### src/rtl/instr_loader_pkg.sv
// Shared state encoding and default geometry for the program-load buffer.
// The cpu fetch stage reuses the default width/depth constants.
package instr_loader_pkg;

  typedef enum logic [1:0] {
    LOAD = 2'd0,
    RUN  = 2'd1,
    DONE = 2'd2
  } state_t;

  localparam int DEF_WIDTH = 32;
  localparam int DEF_DEPTH = 16;

endpackage

### src/rtl/instr_loader_mem.sv
// DEPTH x WIDTH register array: synchronous write, combinational read, zeroed on reset.
// Zeroing on reset keeps the read port at 0 until something is loaded.
module instr_loader_mem
  import instr_loader_pkg::*;
#(
  parameter int WIDTH = DEF_WIDTH,
  parameter int DEPTH = DEF_DEPTH,
  parameter int AW    = $clog2(DEPTH)
) (
  input  logic             clk,
  input  logic             rst,
  input  logic             i_we,
  input  logic [AW-1:0]    i_waddr,
  input  logic [WIDTH-1:0] i_wdata,
  input  logic [AW-1:0]    i_raddr,
  output logic [WIDTH-1:0] o_rdata
);

  logic [WIDTH-1:0] r_mem [DEPTH];

  always_ff @(posedge clk or posedge rst) begin
    if (rst) begin
      for (int i = 0; i < DEPTH; i++) r_mem[i] <= '0;
    end else if (i_we) begin
      r_mem[i_waddr] <= i_wdata;
    end
  end

  assign o_rdata = r_mem[i_raddr];

endmodule

### src/rtl/instr_loader.sv
// Program-load buffer: host loads instructions, then replays them to the core over valid/ready.
// Optional INSTR_LOADER_LOOP_EN: replay loops forever until clear and exposes loop_cnt.
module instr_loader
  import instr_loader_pkg::*;
#(
  parameter int WIDTH = DEF_WIDTH,
  parameter int DEPTH = DEF_DEPTH,
  parameter int CW    = $clog2(DEPTH + 1)
) (
  input  logic             clk,
  input  logic             rst,
  input  logic             wr_en,
  input  logic [WIDTH-1:0] wr_data,
  input  logic             start,
  input  logic             clear,
  output logic             issue_valid,
  input  logic             issue_ready,
  output logic [WIDTH-1:0] issue_instr,
  output logic [CW-1:0]    count,
  output logic             busy,
  output logic             done,
  output logic             overflow
`ifdef INSTR_LOADER_LOOP_EN
  ,
  output logic [15:0]      loop_cnt
`endif
);

  localparam int            AW   = $clog2(DEPTH);
  localparam logic [CW-1:0] FULL = CW'(DEPTH);

  state_t           r_state;
  logic [AW-1:0]    r_wr_ptr;
  logic [AW-1:0]    r_rd_ptr;
  logic [CW-1:0]    r_count;
  logic             r_valid;
  logic             r_busy;
  logic             r_done;
  logic             r_ovf;
`ifdef INSTR_LOADER_LOOP_EN
  logic [15:0]      r_loop_cnt;
`endif

  logic             w_load_wr;
  logic             w_last;
  logic             w_fire;
  logic [WIDTH-1:0] w_rdata;

  // A write is accepted in LOAD even when start arrives in the same cycle.
  assign w_load_wr = (r_state == LOAD) && wr_en && (r_count != FULL);
  assign w_last    = (CW'(r_rd_ptr) == (r_count - CW'(1)));
  assign w_fire    = r_valid && issue_ready;

  always_ff @(posedge clk or posedge rst) begin
    if (rst) begin
      r_state  <= LOAD;
      r_wr_ptr <= '0;
      r_rd_ptr <= '0;
      r_count  <= '0;
      r_valid  <= 1'b0;
      r_busy   <= 1'b0;
      r_done   <= 1'b0;
      r_ovf    <= 1'b0;
`ifdef INSTR_LOADER_LOOP_EN
      r_loop_cnt <= '0;
`endif
    end else if (clear) begin
      r_state  <= LOAD;
      r_wr_ptr <= '0;
      r_rd_ptr <= '0;
      r_count  <= '0;
      r_valid  <= 1'b0;
      r_busy   <= 1'b0;
      r_done   <= 1'b0;
      r_ovf    <= 1'b0;
`ifdef INSTR_LOADER_LOOP_EN
      r_loop_cnt <= '0;
`endif
    end else begin
      case (r_state)
        LOAD: begin
          if (wr_en) begin
            if (r_count != FULL) begin
              r_wr_ptr <= r_wr_ptr + 1'b1;
              r_count  <= r_count + 1'b1;
            end else begin
              r_ovf <= 1'b1;
            end
          end
          if (start && ((r_count != '0) || w_load_wr)) begin
            r_state  <= RUN;
            r_rd_ptr <= '0;
            r_valid  <= 1'b1;
            r_busy   <= 1'b1;
          end
        end
        RUN: begin
          if (w_fire) begin
            if (w_last) begin
`ifdef INSTR_LOADER_LOOP_EN
              r_rd_ptr   <= '0;
              r_loop_cnt <= r_loop_cnt + 16'd1;
`else
              r_state <= DONE;
              r_valid <= 1'b0;
              r_busy  <= 1'b0;
              r_done  <= 1'b1;
`endif
            end else begin
              r_rd_ptr <= r_rd_ptr + 1'b1;
            end
          end
        end
        DONE: begin
          if (start) begin
            r_state  <= RUN;
            r_rd_ptr <= '0;
            r_valid  <= 1'b1;
            r_busy   <= 1'b1;
            r_done   <= 1'b0;
          end
        end
        default: r_state <= LOAD;
      endcase
    end
  end

  instr_loader_mem #(
    .WIDTH (WIDTH),
    .DEPTH (DEPTH)
  ) u_mem (
    .clk     (clk),
    .rst     (rst),
    .i_we    (w_load_wr && !clear),
    .i_waddr (r_wr_ptr),
    .i_wdata (wr_data),
    .i_raddr (r_rd_ptr),
    .o_rdata (w_rdata)
  );

  assign issue_valid = r_valid;
  assign issue_instr = w_rdata;
  assign count       = r_count;
  assign busy        = r_busy;
  assign done        = r_done;
  assign overflow    = r_ovf;
`ifdef INSTR_LOADER_LOOP_EN
  assign loop_cnt    = r_loop_cnt;
`endif

endmodule

### config.mk
export PLATFORM = ihp-sg13g2
export DESIGN_NAME = instr_loader
export DESIGN_NICKNAME = d
export VERILOG_FILES = /design/src/rtl/instr_loader_pkg.sv /design/src/rtl/instr_loader_mem.sv /design/src/rtl/instr_loader.sv
export SDC_FILE = /design/constraint.sdc
export NUM_CORES = 1
export LEC_CHECK = 0
export BUFFER_PORTS_ARGS = -buffer_cell sg13g2_buf_2
export CAP_MARGIN = 5
export CORE_ASPECT_RATIO = 1.1
export CORE_MARGIN = 20
export CORE_UTILIZATION = 45
export DETAILED_ROUTE_END_ITERATION = 10
export GPL_ROUTABILITY_DRIVEN = 0
export HOLD_SLACK_MARGIN = 0.03
export PLACE_DENSITY = 0.59
export SYNTH_ARGS = -nofsm -noshare
export SYNTH_HDL_FRONTEND = slang
export SYNTH_HIERARCHICAL = 1
export SYNTH_SLANG_ARGS = --single-unit
### constraint.sdc
create_clock -name clk -period 30 [get_ports clk]
set_input_delay 6 -clock clk [delete_from_list [all_inputs] [get_ports clk]]
set_output_delay 6 -clock clk [all_outputs]
set_load 0.1 [all_outputs]
==> results of run 1 <==
worst max-delay path by stage:
stage / from / endpoint / slack (ns)
4_1_cts: r_rd_ptr[0] / issue_instr[14] / 21.16
3_5_place_dp: wr_en / u_mem/r_mem[469] / 21.30
5_1_grt: r_rd_ptr[0] / issue_instr[14] / 21.00
3_3_place_gp: wr_en / u_mem/r_mem[469] / 21.39
6_report: r_rd_ptr[0] / issue_instr[14] / 21.26
2_1_floorplan: rst / u_mem/r_mem[0] / 15.19
Yosys cell counts (all sizes together) (3+ instances only):
cell type,n
a21oi,6
a22oi,66
and2,3
buf,185
dfrbpq,530
inv,10
mux2,513
mux4,128
nand2,46
nand2b,10
nand3,6
nand3b,4
nand4,5
nor2,26
nor2b,5
nor3,13
o21ai,7
xnor2,5
xor2,5
area by class of cell:
type	count	area, um^2	share of cell area
Clock buffer	98	4445	0.08960
Multi-Input combinational cell	854	16410	0.3309
Sequential cell	530	25960	0.5234
Inverter	10	54.43	0.001097
Timing Repair Buffer	357	2732	0.05508
worst register-to-register path, stage delays in order, from the launching register on:
cell	delay [ns]
dfrbpq_1	0.18
buf_1	0.18
nor4_2	0.10
nand2_1	0.07
and2_1	0.17
nor2b_1	0.25
nand3b_1	0.29
nor3_2	0.28
buf_1	0.35
buf_1	0.36
buf_1	0.35
mux2_2	0.24
power groups by stage:
stage          clock network, mW  logic, mW  registers (mW)
2_1_floorplan                  0      0.158            1.09
3_3_place_gp                   0      0.194            1.08
3_5_place_dp                   0      0.195            1.08
4_1_cts                    0.700      0.196            1.07
5_1_grt                    0.725      0.206            1.07
6_report                   0.699      0.194            1.07
cells by family (layout without fill, tap and decap cells):
logic type,count (synthesis),count (layout)
multiplexers,641,641
flip-flops,530,530
buffers and inverters,195,465
AND/OR/NAND/NOR,122,122
AO/OA/AOI/OAI,81,81
XOR/XNOR,10,10
through the flow:
stage                     area [um^2]  total power, mW
final                           49610            1.961
after global placement          45170            1.269
after detailed placement        45170            1.271
after floorplan                 45640            1.253
after global routing            49610            2.004
after CTS                       49610            1.965
flip-flops by register name (all words and copies together) (netlist names):
register / flops
busy: 1
count: 5
done: 1
overflow: 1
r_rd_ptr: 4
r_state: 2
r_wr_ptr: 4
u_mem/r_mem: 512
per-layer routing:
layer,wire length (um),GRT usage
Metal2,41400,0.1893
Metal3,41770,0.1546
Metal4,405,0
Metal5,7,0
==> flow_summary_export.csv, run 1 <==
group,metric,value,unit
cts,cts_made_buffers,84,
routing,vias,13780,
die,start_util,0.4575,
cts,cts.sink_count,530,
routing,routedWlPerCell,45.20,um
cts,clk_latency,0.34,ns
yosys,synth_cell_type_count,35,
min_path,min_path_cells,2,
yosys,yosys-top-cells-area,"dfrbpq_1, mux2_1, mux4_1, buf_8, buf_16",
global_routing,grt_pass1_vias,15690,
worst_setup_path,critPathMaxStageDelay,0.40,ns
sta,timing.fmax,0.1144,GHz
global_routing,grt_overflow,0,
outcome,violations,"max-fanout violations",
worst_setup_path,cpLargestDelayFamily,"buffers and inverters",
finish,mostFrequentLayoutCells,"dfrbpq_1, mux2_1, buf_1",
cts,clk_pin_slew,0.02,ns
finish,synthToLayoutAreaGrowth,8.698,%
sta,worst_slew_pin_slew,0.5702,ns
sta,finalHoldWorstSlack,0.2827,ns
sta,relSlewSlack,0.7726,
cts,clk_path_buf_depth,3,
outcome,status,"complete, but fails checks",
routing,drtIter0Drc,560,
sta,skew,0.01388,ns
die,rows,87,
yosys,synthMuxAreaShare,0.3120,
finish,final_common_cell,"dfrbpq_1",
sta,period_share,0.2913,
worst_setup_path,crit_cells,8,
sta,fanout_violations,1,
worst_setup_path,worst-r2r-setup-slack,27.04,ns
worst_setup_path,critPathMaxFanout,8,
finish,diodes,0,
worst_setup_path,cp-start-kind,"register",
sta,hold_viol_final,0,
yosys,synth_nets,1617,
power_and_ir_drop,power_density,39.53,mW/mm^2
power_and_ir_drop,power_frac_comb,0.099,
die,io_pins,79,
finish,drive_above_1_share,0.1271,
worst_setup_path,cp_slowest_cell,"buf_1",
sta,setup_ws,21.26,ns
cts,tritoncts,"done",
cts,ctsResizeCount,0,
die,fp.dieH,374.0,um
finish,finalNetCount,1875,
worst_setup_path,cp.arrival,2.74,ns
sta,period_needed,8.739,ns
yosys,yosys.area.top_type_share,0.5689,
yosys,synth_area,0.04564,mm^2
yosys,synth_comb_area_leader,"multiplexers",
power_and_ir_drop,p_seq_frac,0.545,
yosys,yosysTopAreaCell,"dfrbpq_1",
routing,wl,83580,um
yosys,syn_inst,1579,
die,tapCellCount,0,
finish,n_fill_cell,5127,
sta,setup-tns-final,0,ns
worst_setup_path,cpMostUsedCell,"buf_1",
cts,postCtsHoldBufs,0,
power_and_ir_drop,sw_frac_of_total,0.1808,
min_path,holdPathEnd,"overflow",
yosys,avgSynthCellArea,28.91,um^2
min_path,hold_path.class,"reg -> reg",
cts,cts_root_buf,"buf_16",
routing,dr.pass1.iters,4,
global_routing,antenna_found_initial,0,
sta,report.final.slew_viol_count,0,
worst_setup_path,r2r_cells,11,
die,core,0.09976,mm^2
global_routing,grt_usage,0.08530,
placement,placed_cells,1751,
power_and_ir_drop,irDropWorstVdd,0.7060,mV
yosys,yosysSeqAreaShare,0.5689,
worst_setup_path,critical_path_buf_inv_count,5,
finish,fin_cells,1849,
power_and_ir_drop,switchingPower,0.3546,mW
die,die-area,0.1285,mm^2
yosys,synth_compound_area_frac,0.01899,
placement,port_buffers,78,
yosys,synthFlopType,"dfrbpq_1",
power_and_ir_drop,power.internal,1.603,mW
routing,drc,0,
worst_setup_path,r2r-end,"u_mem/r_mem[467]",
finish,post-route-util,0.4973,
yosys,yosysWarnings,4,
worst_setup_path,r2r_start,"count[0]",
global_routing,grt_pass1_wl,124600,um
worst_setup_path,path_cells,"buf_1 -> buf_1 -> buf_1 -> buf_1 -> mux4_1 -> a22oi_1 -> nand2_1 -> buf_2",
placement,dp_slack,21.30,ns
placement,hpwl,59430,um
job,maxCapViolCount,0,
cts,postCtsSetupRepairBufs,0,
sta,rsz0062_at_grt,"no",
sta,setup_viol,0,
power_and_ir_drop,leakagePower,3510,nW
global_routing,grt_max_degree,17,
power_and_ir_drop,clockPowerShare,0.357,
worst_setup_path,required,24.00,ns
worst_setup_path,worstSetupPathType,"reg -> out",
die,fp.dieW,343.7,um
routing,ant_nets,0,
cts,h-tree-depth,4,
routing,viasPerCell,7.451,
worst_setup_path,crit_path_end_kind,"output port",
min_path,hold_start,"overflow",
yosys,synth_xor_area_frac,0.003180,
yosys,synth-simple-area-share,0.02540,
yosys,synth-seq-cells,530,
(Power assumes the default switching activity.)
==> run 2, diff against run 1 <==
--- a/config.mk
+++ b/config.mk
@@ -13,7 +13,7 @@
 export DETAILED_ROUTE_END_ITERATION = 10
 export GPL_ROUTABILITY_DRIVEN = 0
 export HOLD_SLACK_MARGIN = 0.03
-export PLACE_DENSITY = 0.59
+export PLACE_DENSITY = 0.62
 export SYNTH_ARGS = -nofsm -noshare
 export SYNTH_HDL_FRONTEND = slang
 export SYNTH_HIERARCHICAL = 1
==> constraint.sdc (replaced) <==
create_clock -name clk -period 7.6 [get_ports clk]
set_input_delay 1.52 -clock clk [delete_from_list [all_inputs] [get_ports clk]]
set_output_delay 1.52 -clock clk [all_outputs]
set_load 0.1 [all_outputs]
==> flow_summary_export.csv, run 2 (synthesis gave the netlist of run 1 again) <==
group,metric,value,unit
finish,post-route-util,0.4976,
cts,ctsResizeCount,0,
sta,setup_viol,0,
sta,fanout_violations,1,
worst_setup_path,worstSetupPathType,"reg -> out",
routing,drc,0,
worst_setup_path,path_cells,"buf_1 -> buf_1 -> buf_1 -> buf_1 -> buf_1 -> mux4_1 -> a22oi_1 -> nand2_1 -> buf_2",
cts,cts.sink_count,530,
power_and_ir_drop,clockPowerShare,0.356,
die,fp.dieH,374.0,um
finish,largest_reg_flops,512,
worst_setup_path,critPathMaxFanout,8,
cts,cts_made_buffers,84,
power_and_ir_drop,switchingPower,1.400,mW
worst_setup_path,cp-start-kind,"register",
finish,mostFrequentLayoutCells,"dfrbpq_1, mux2_1, buf_1",
sta,rsz0062_at_grt,"no",
cts,cts_root_buf,"buf_16",
sta,timing.fmax,0.2264,GHz
sta,hold_viol_final,0,
die,die-area,0.1285,mm^2
finish,diodes,0,
routing,dr.pass1.iters,4,
global_routing,grt_overflow,0,
routing,viasPerCell,7.439,
sta,period_share,0.5812,
worst_setup_path,cpMostUsedCell,"buf_1",
global_routing,grt_max_degree,17,
finish,seqCellArea,0.02596,mm^2
sta,skew,0.01048,ns
sta,report.final.slew_viol_count,0,
cts,clk_pin_slew,0.03,ns
cts,postCtsHoldBufs,0,
die,rows,87,
routing,wl,81970,um
cts,clk_path_buf_depth,3,
global_routing,grt_pass1_vias,15670,
min_path,hold_path.class,"reg -> reg",
global_routing,grt_pass1_wl,123300,um
job,maxCapViolCount,0,
routing,ant_nets,0,
die,core,0.09976,mm^2
power_and_ir_drop,power_density,155.7,mW/mm^2
finish,stdcell_area,0.04964,mm^2
worst_setup_path,cp_slowest_cell,"buf_1",
routing,routedWlPerCell,44.24,um
worst_setup_path,required,6.08,ns
die,fp.dieW,343.7,um
die,io_pins,79,
placement,dp_slack,3.489,ns
power_and_ir_drop,power_frac_comb,0.099,
finish,finalNetCount,1879,
routing,vias,13790,
die,tapCellCount,0,
worst_setup_path,crit_path_end_kind,"output port",
finish,synthToLayoutAreaGrowth,8.770,%
finish,drive_above_1_share,0.1279,
routing,drtIter0Drc,450,
worst_setup_path,critPathMaxStageDelay,0.35,ns
placement,place_area,0.04520,mm^2
sta,period_needed,4.417,ns
cts,h-tree-depth,4,
cts,clk_latency,0.33,ns
placement,placed_cells,1755,
finish,final_common_cell,"dfrbpq_1",
finish,n_fill_cell,5127,
outcome,violations,"max-fanout violations",
cts,tritoncts,"done",
power_and_ir_drop,power.internal,6.328,mW
global_routing,grt_usage,0.08378,
power_and_ir_drop,sw_frac_of_total,0.1811,
global_routing,antenna_found_initial,0,
placement,hpwl,58780,um
die,start_util,0.4575,
sta,worst_slew_pin_slew,0.6778,ns
sta,setup_ws,3.183,ns
power_and_ir_drop,irDropWorstVdd,3.048,mV
finish,fin_cells,1853,
finish,top_register,"u_mem/r_mem",
outcome,status,"complete, but fails checks",
cts,postCtsSetupRepairBufs,0,
placement,port_buffers,78,
finish,multi_input_area,0.01641,mm^2
sta,relSlewSlack,0.7297,
power_and_ir_drop,p_seq_frac,0.545,
worst_setup_path,cp.arrival,2.90,ns
power_and_ir_drop,leakagePower,3510,nW
sta,setup-tns-final,0,ns
## run 2: cell types whose count changed in the layout (fill, tap and decap cells not counted)
cell and delta:
buf_1 +3, buf_2 +1, inv_1 -1, inv_2 +1
## run 2: path summary, 6_finish.rpt
kind | end | slack (ns) | cells after the start | startpoint
setup reg to reg | u_mem/r_mem[34] | 4.89 | 9 | r_state[0]
max in group asynchronous | u_mem/r_mem[194] | 4.56 | 8 | rst
setup / recovery | issue_instr[3] | 3.18 | 9 | r_rd_ptr[2]
hold reg to reg | overflow | 0.29 | 2 | overflow
hold / removal | overflow | 0.29 | 2 | overflow
min in group asynchronous | u_mem/r_mem[441] | 1.46 | 2 | rst
## run 2: power by group through the flow
stage	Sequential (mW)	Clock, mW	Combinational (mW)
global route	4.23	2.86	0.813
detailed placement	4.25	0	0.771
finish	4.22	2.75	0.764
global placement	4.24	0	0.764
CTS	4.22	2.76	0.775
floorplan	4.26	0	0.623
## run 2: per-stage QoR
stage	hold slack (ns)	power (mW)
after floorplan	0.2985	4.888
after global routing	0.2947	7.909
after detailed placement	0.2784	5.017
final	0.2881	7.732
after CTS	0.2853	7.754
after global placement	0.2904	5.002
## run 2: area by class of cell
type / instances / area share
clock buffers: 98 / 0.08954
inverters: 10 / 0.001133
multi-input cells: 854 / 0.3307
flip-flops and latches: 530 / 0.5230
repair buffers: 361 / 0.05566
## run 2: metal layers
layer | GRT usage | part of all wire | wire [um]
Metal5 | 0 | 0 | 0
Metal4 | 0.0003970 | 0.0077 | 631
Metal2 | 0.1870 | 0.50 | 40650
Metal3 | 0.1507 | 0.50 | 40690
## run 2: worst max-delay path, delay by kind of cell, from the launching register on
kind / cells / cell delay (ns)
buf+inv: 6 / 1.79
compound gates: 1 / 0.10
mux: 1 / 0.32
flops: 1 / 0.24
simple gates: 1 / 0.09
==> run 3, diff against run 2 <==
==> constraint.sdc (replaced) <==
create_clock -name clk -period 3.9 [get_ports clk]
set_input_delay 0.78 -clock clk [delete_from_list [all_inputs] [get_ports clk]]
set_output_delay 0.78 -clock clk [all_outputs]
set_load 0.1 [all_outputs]
==> flow_summary_export.csv, run 3 (synthesis gave the netlist of run 1 again) <==
group,metric,value,unit
outcome,status,"complete, but fails checks",
outcome,violations,"max-fanout violations",
sta,rsz0062_at_grt,"no",
cts,tritoncts,"done",
worst_setup_path,cp.arrival,2.27,ns
cts,clk_latency,0.33,ns
sta,timing.fmax,0.3281,GHz
sta,setup-tns-final,0,ns
routing,routedWlPerCell,44.32,um
routing,dr.pass1.iters,4,
die,rows,87,
finish,finalNetCount,1896,
routing,vias,13810,
finish,top_register,"u_mem/r_mem",
worst_setup_path,critPathMaxStageDelay,0.37,ns
cts,ctsResizeCount,0,
min_path,hold_start,"overflow",
sta,hold_viol_final,0,
finish,diodes,0,
global_routing,grt_max_degree,17,
placement,port_buffers,78,
die,fp.dieH,374.0,um
placement,hpwl,59230,um
min_path,hold_path.class,"reg -> reg",
power_and_ir_drop,switchingPower,2.729,mW
cts,postCtsHoldBufs,0,
power_and_ir_drop,power_density,302.5,mW/mm^2
routing,drc,0,
routing,top_layer,"Metal5",
finish,mostFrequentLayoutCells,"dfrbpq_1, mux2_1, buf_1",
routing,wl_metal3,41150,um
routing,viasPerCell,7.383,
sta,worst_slew_pin_slew,0.7149,ns
die,io_pins,79,
finish,fin_cells,1870,
sta,setup_viol,0,
cts,cts.sink_count,530,
job,maxCapViolCount,0,
global_routing,grt_overflow,0,
cts,h-tree-depth,4,
worst_setup_path,cp_slowest_cell,"dfrbpq_1",
die,tapCellCount,0,
global_routing,grt_pass1_wl,123900,um
die,core,0.09976,mm^2
worst_setup_path,critical_path_buf_inv_count,4,
sta,report.final.slew_viol_count,0,
worst_setup_path,crit_path_end_kind,"output port",
global_routing,grt_usage,0.08467,
sta,finalHoldWorstSlack,0.2868,ns
worst_setup_path,startpoint,"r_rd_ptr[2]",
power_and_ir_drop,leakagePower,3507,nW
worst_setup_path,cpLargestDelayFamily,"buffers and inverters",
worst_setup_path,worstSetupPathType,"reg -> out",
sta,period_needed,3.048,ns
global_routing,antenna_found_initial,0,
worst_setup_path,r2r_start,"count[1]",
power_and_ir_drop,clockPowerShare,0.356,
finish,final_common_cell,"dfrbpq_1",
power_and_ir_drop,power,15.06,mW
cts,cts_root_buf,"buf_16",
power_and_ir_drop,sw_frac_of_total,0.1811,
cts,clk_path_buf_depth,3,
cts,cts_made_buffers,84,
routing,drtIter0Drc,629,
sta,skew,0.007063,ns
finish,synthToLayoutAreaGrowth,9.127,%
cts,clk_pin_slew,0.02,ns
worst_setup_path,critPathMaxFanout,8,
worst_setup_path,required,3.12,ns
routing,metal4_length,848,um
sta,period_share,0.7814,
cts,postCtsSetupRepairBufs,0,
power_and_ir_drop,p_seq_frac,0.545,
routing,wl,82890,um
routing,metal2_length,40840,um
power_and_ir_drop,power_frac_comb,0.099,
global_routing,grt_pass1_vias,15640,
sta,relSlewSlack,0.7149,
finish,largest_reg_flops,512,
routing,ant_nets,0,
die,start_util,0.4575,
worst_setup_path,worst-r2r-setup-slack,1.64,ns
worst_setup_path,path_cells,"buf_2 -> buf_1 -> buf_1 -> mux4_1 -> a22oi_1 -> nand2_1 -> buf_2",
finish,drive_above_1_share,0.1332,
die,die-area,0.1285,mm^2
power_and_ir_drop,irDropWorstVdd,10.04,mV
power_and_ir_drop,power.internal,12.33,mW
worst_setup_path,cp-start-kind,"register",
sta,fanout_violations,1,
die,fp.dieW,343.7,um
placement,placed_cells,1772,
-- run 3: per-stage QoR --
step                      setup slack (ns)  instance area (um^2)  utilization
after floorplan                     0.7160                 45650            -
after global placement               1.059                 45360       0.4547
after detailed placement             1.014                 45360       0.4547
after CTS                           0.7794                 49810       0.4993
after global routing                0.6758                 49810       0.4993
final                               0.8524                 49810       0.4993
-- run 3: layer usage --
metal / GRT usage / vias up
Metal2: 0.1899 / 6755
Metal4: 0.0001985 / 2
Metal3: 0.1517 / 104
Metal5: 0 / -
Metal1: - / 6945
-- run 3: path summary, 6_finish.rpt --
kind	end	depth (start not counted)
min	overflow	2
min in group asynchronous	u_mem/r_mem[370]	2
min reg2reg	overflow	2
max	issue_instr[16]	7
max in group asynchronous	u_mem/r_mem[60]	6
max reg2reg	u_mem/r_mem[173]	8
-- run 3: power by group through the flow --
| stage | Combinational (mW) | Sequential (mW) | Clock, mW |
|---|---|---|---|
| global route | 1.60 | 8.25 | 5.57 |
| CTS | 1.52 | 8.21 | 5.38 |
| floorplan | 1.21 | 8.26 | 0 |
| global placement | 1.50 | 8.26 | 0 |
| detailed placement | 1.51 | 8.27 | 0 |
| finish | 1.49 | 8.21 | 5.36 |
-- run 3: worst reg2reg max path, stage by stage, from the launching register on --
cell and delay [ns]:
dfrbpq_1 0.28, nor4_2 0.10, nand2_1 0.06, and2_1 0.18, nor2b_1 0.23, nand3b_1 0.27, nor2_2 0.38, buf_1 0.39
mux2_1 0.25
-- run 3: area by class of cell --
| type | instances | area, um^2 |
|---|---|---|
| clock buffers | 98 | 4445 |
| fillers | 5096 | 49960 |
| inverters | 10 | 59.88 |
| multi-input cells | 854 | 16410 |
| flip-flops and latches | 530 | 25960 |
| repair buffers | 378 | 2923 |
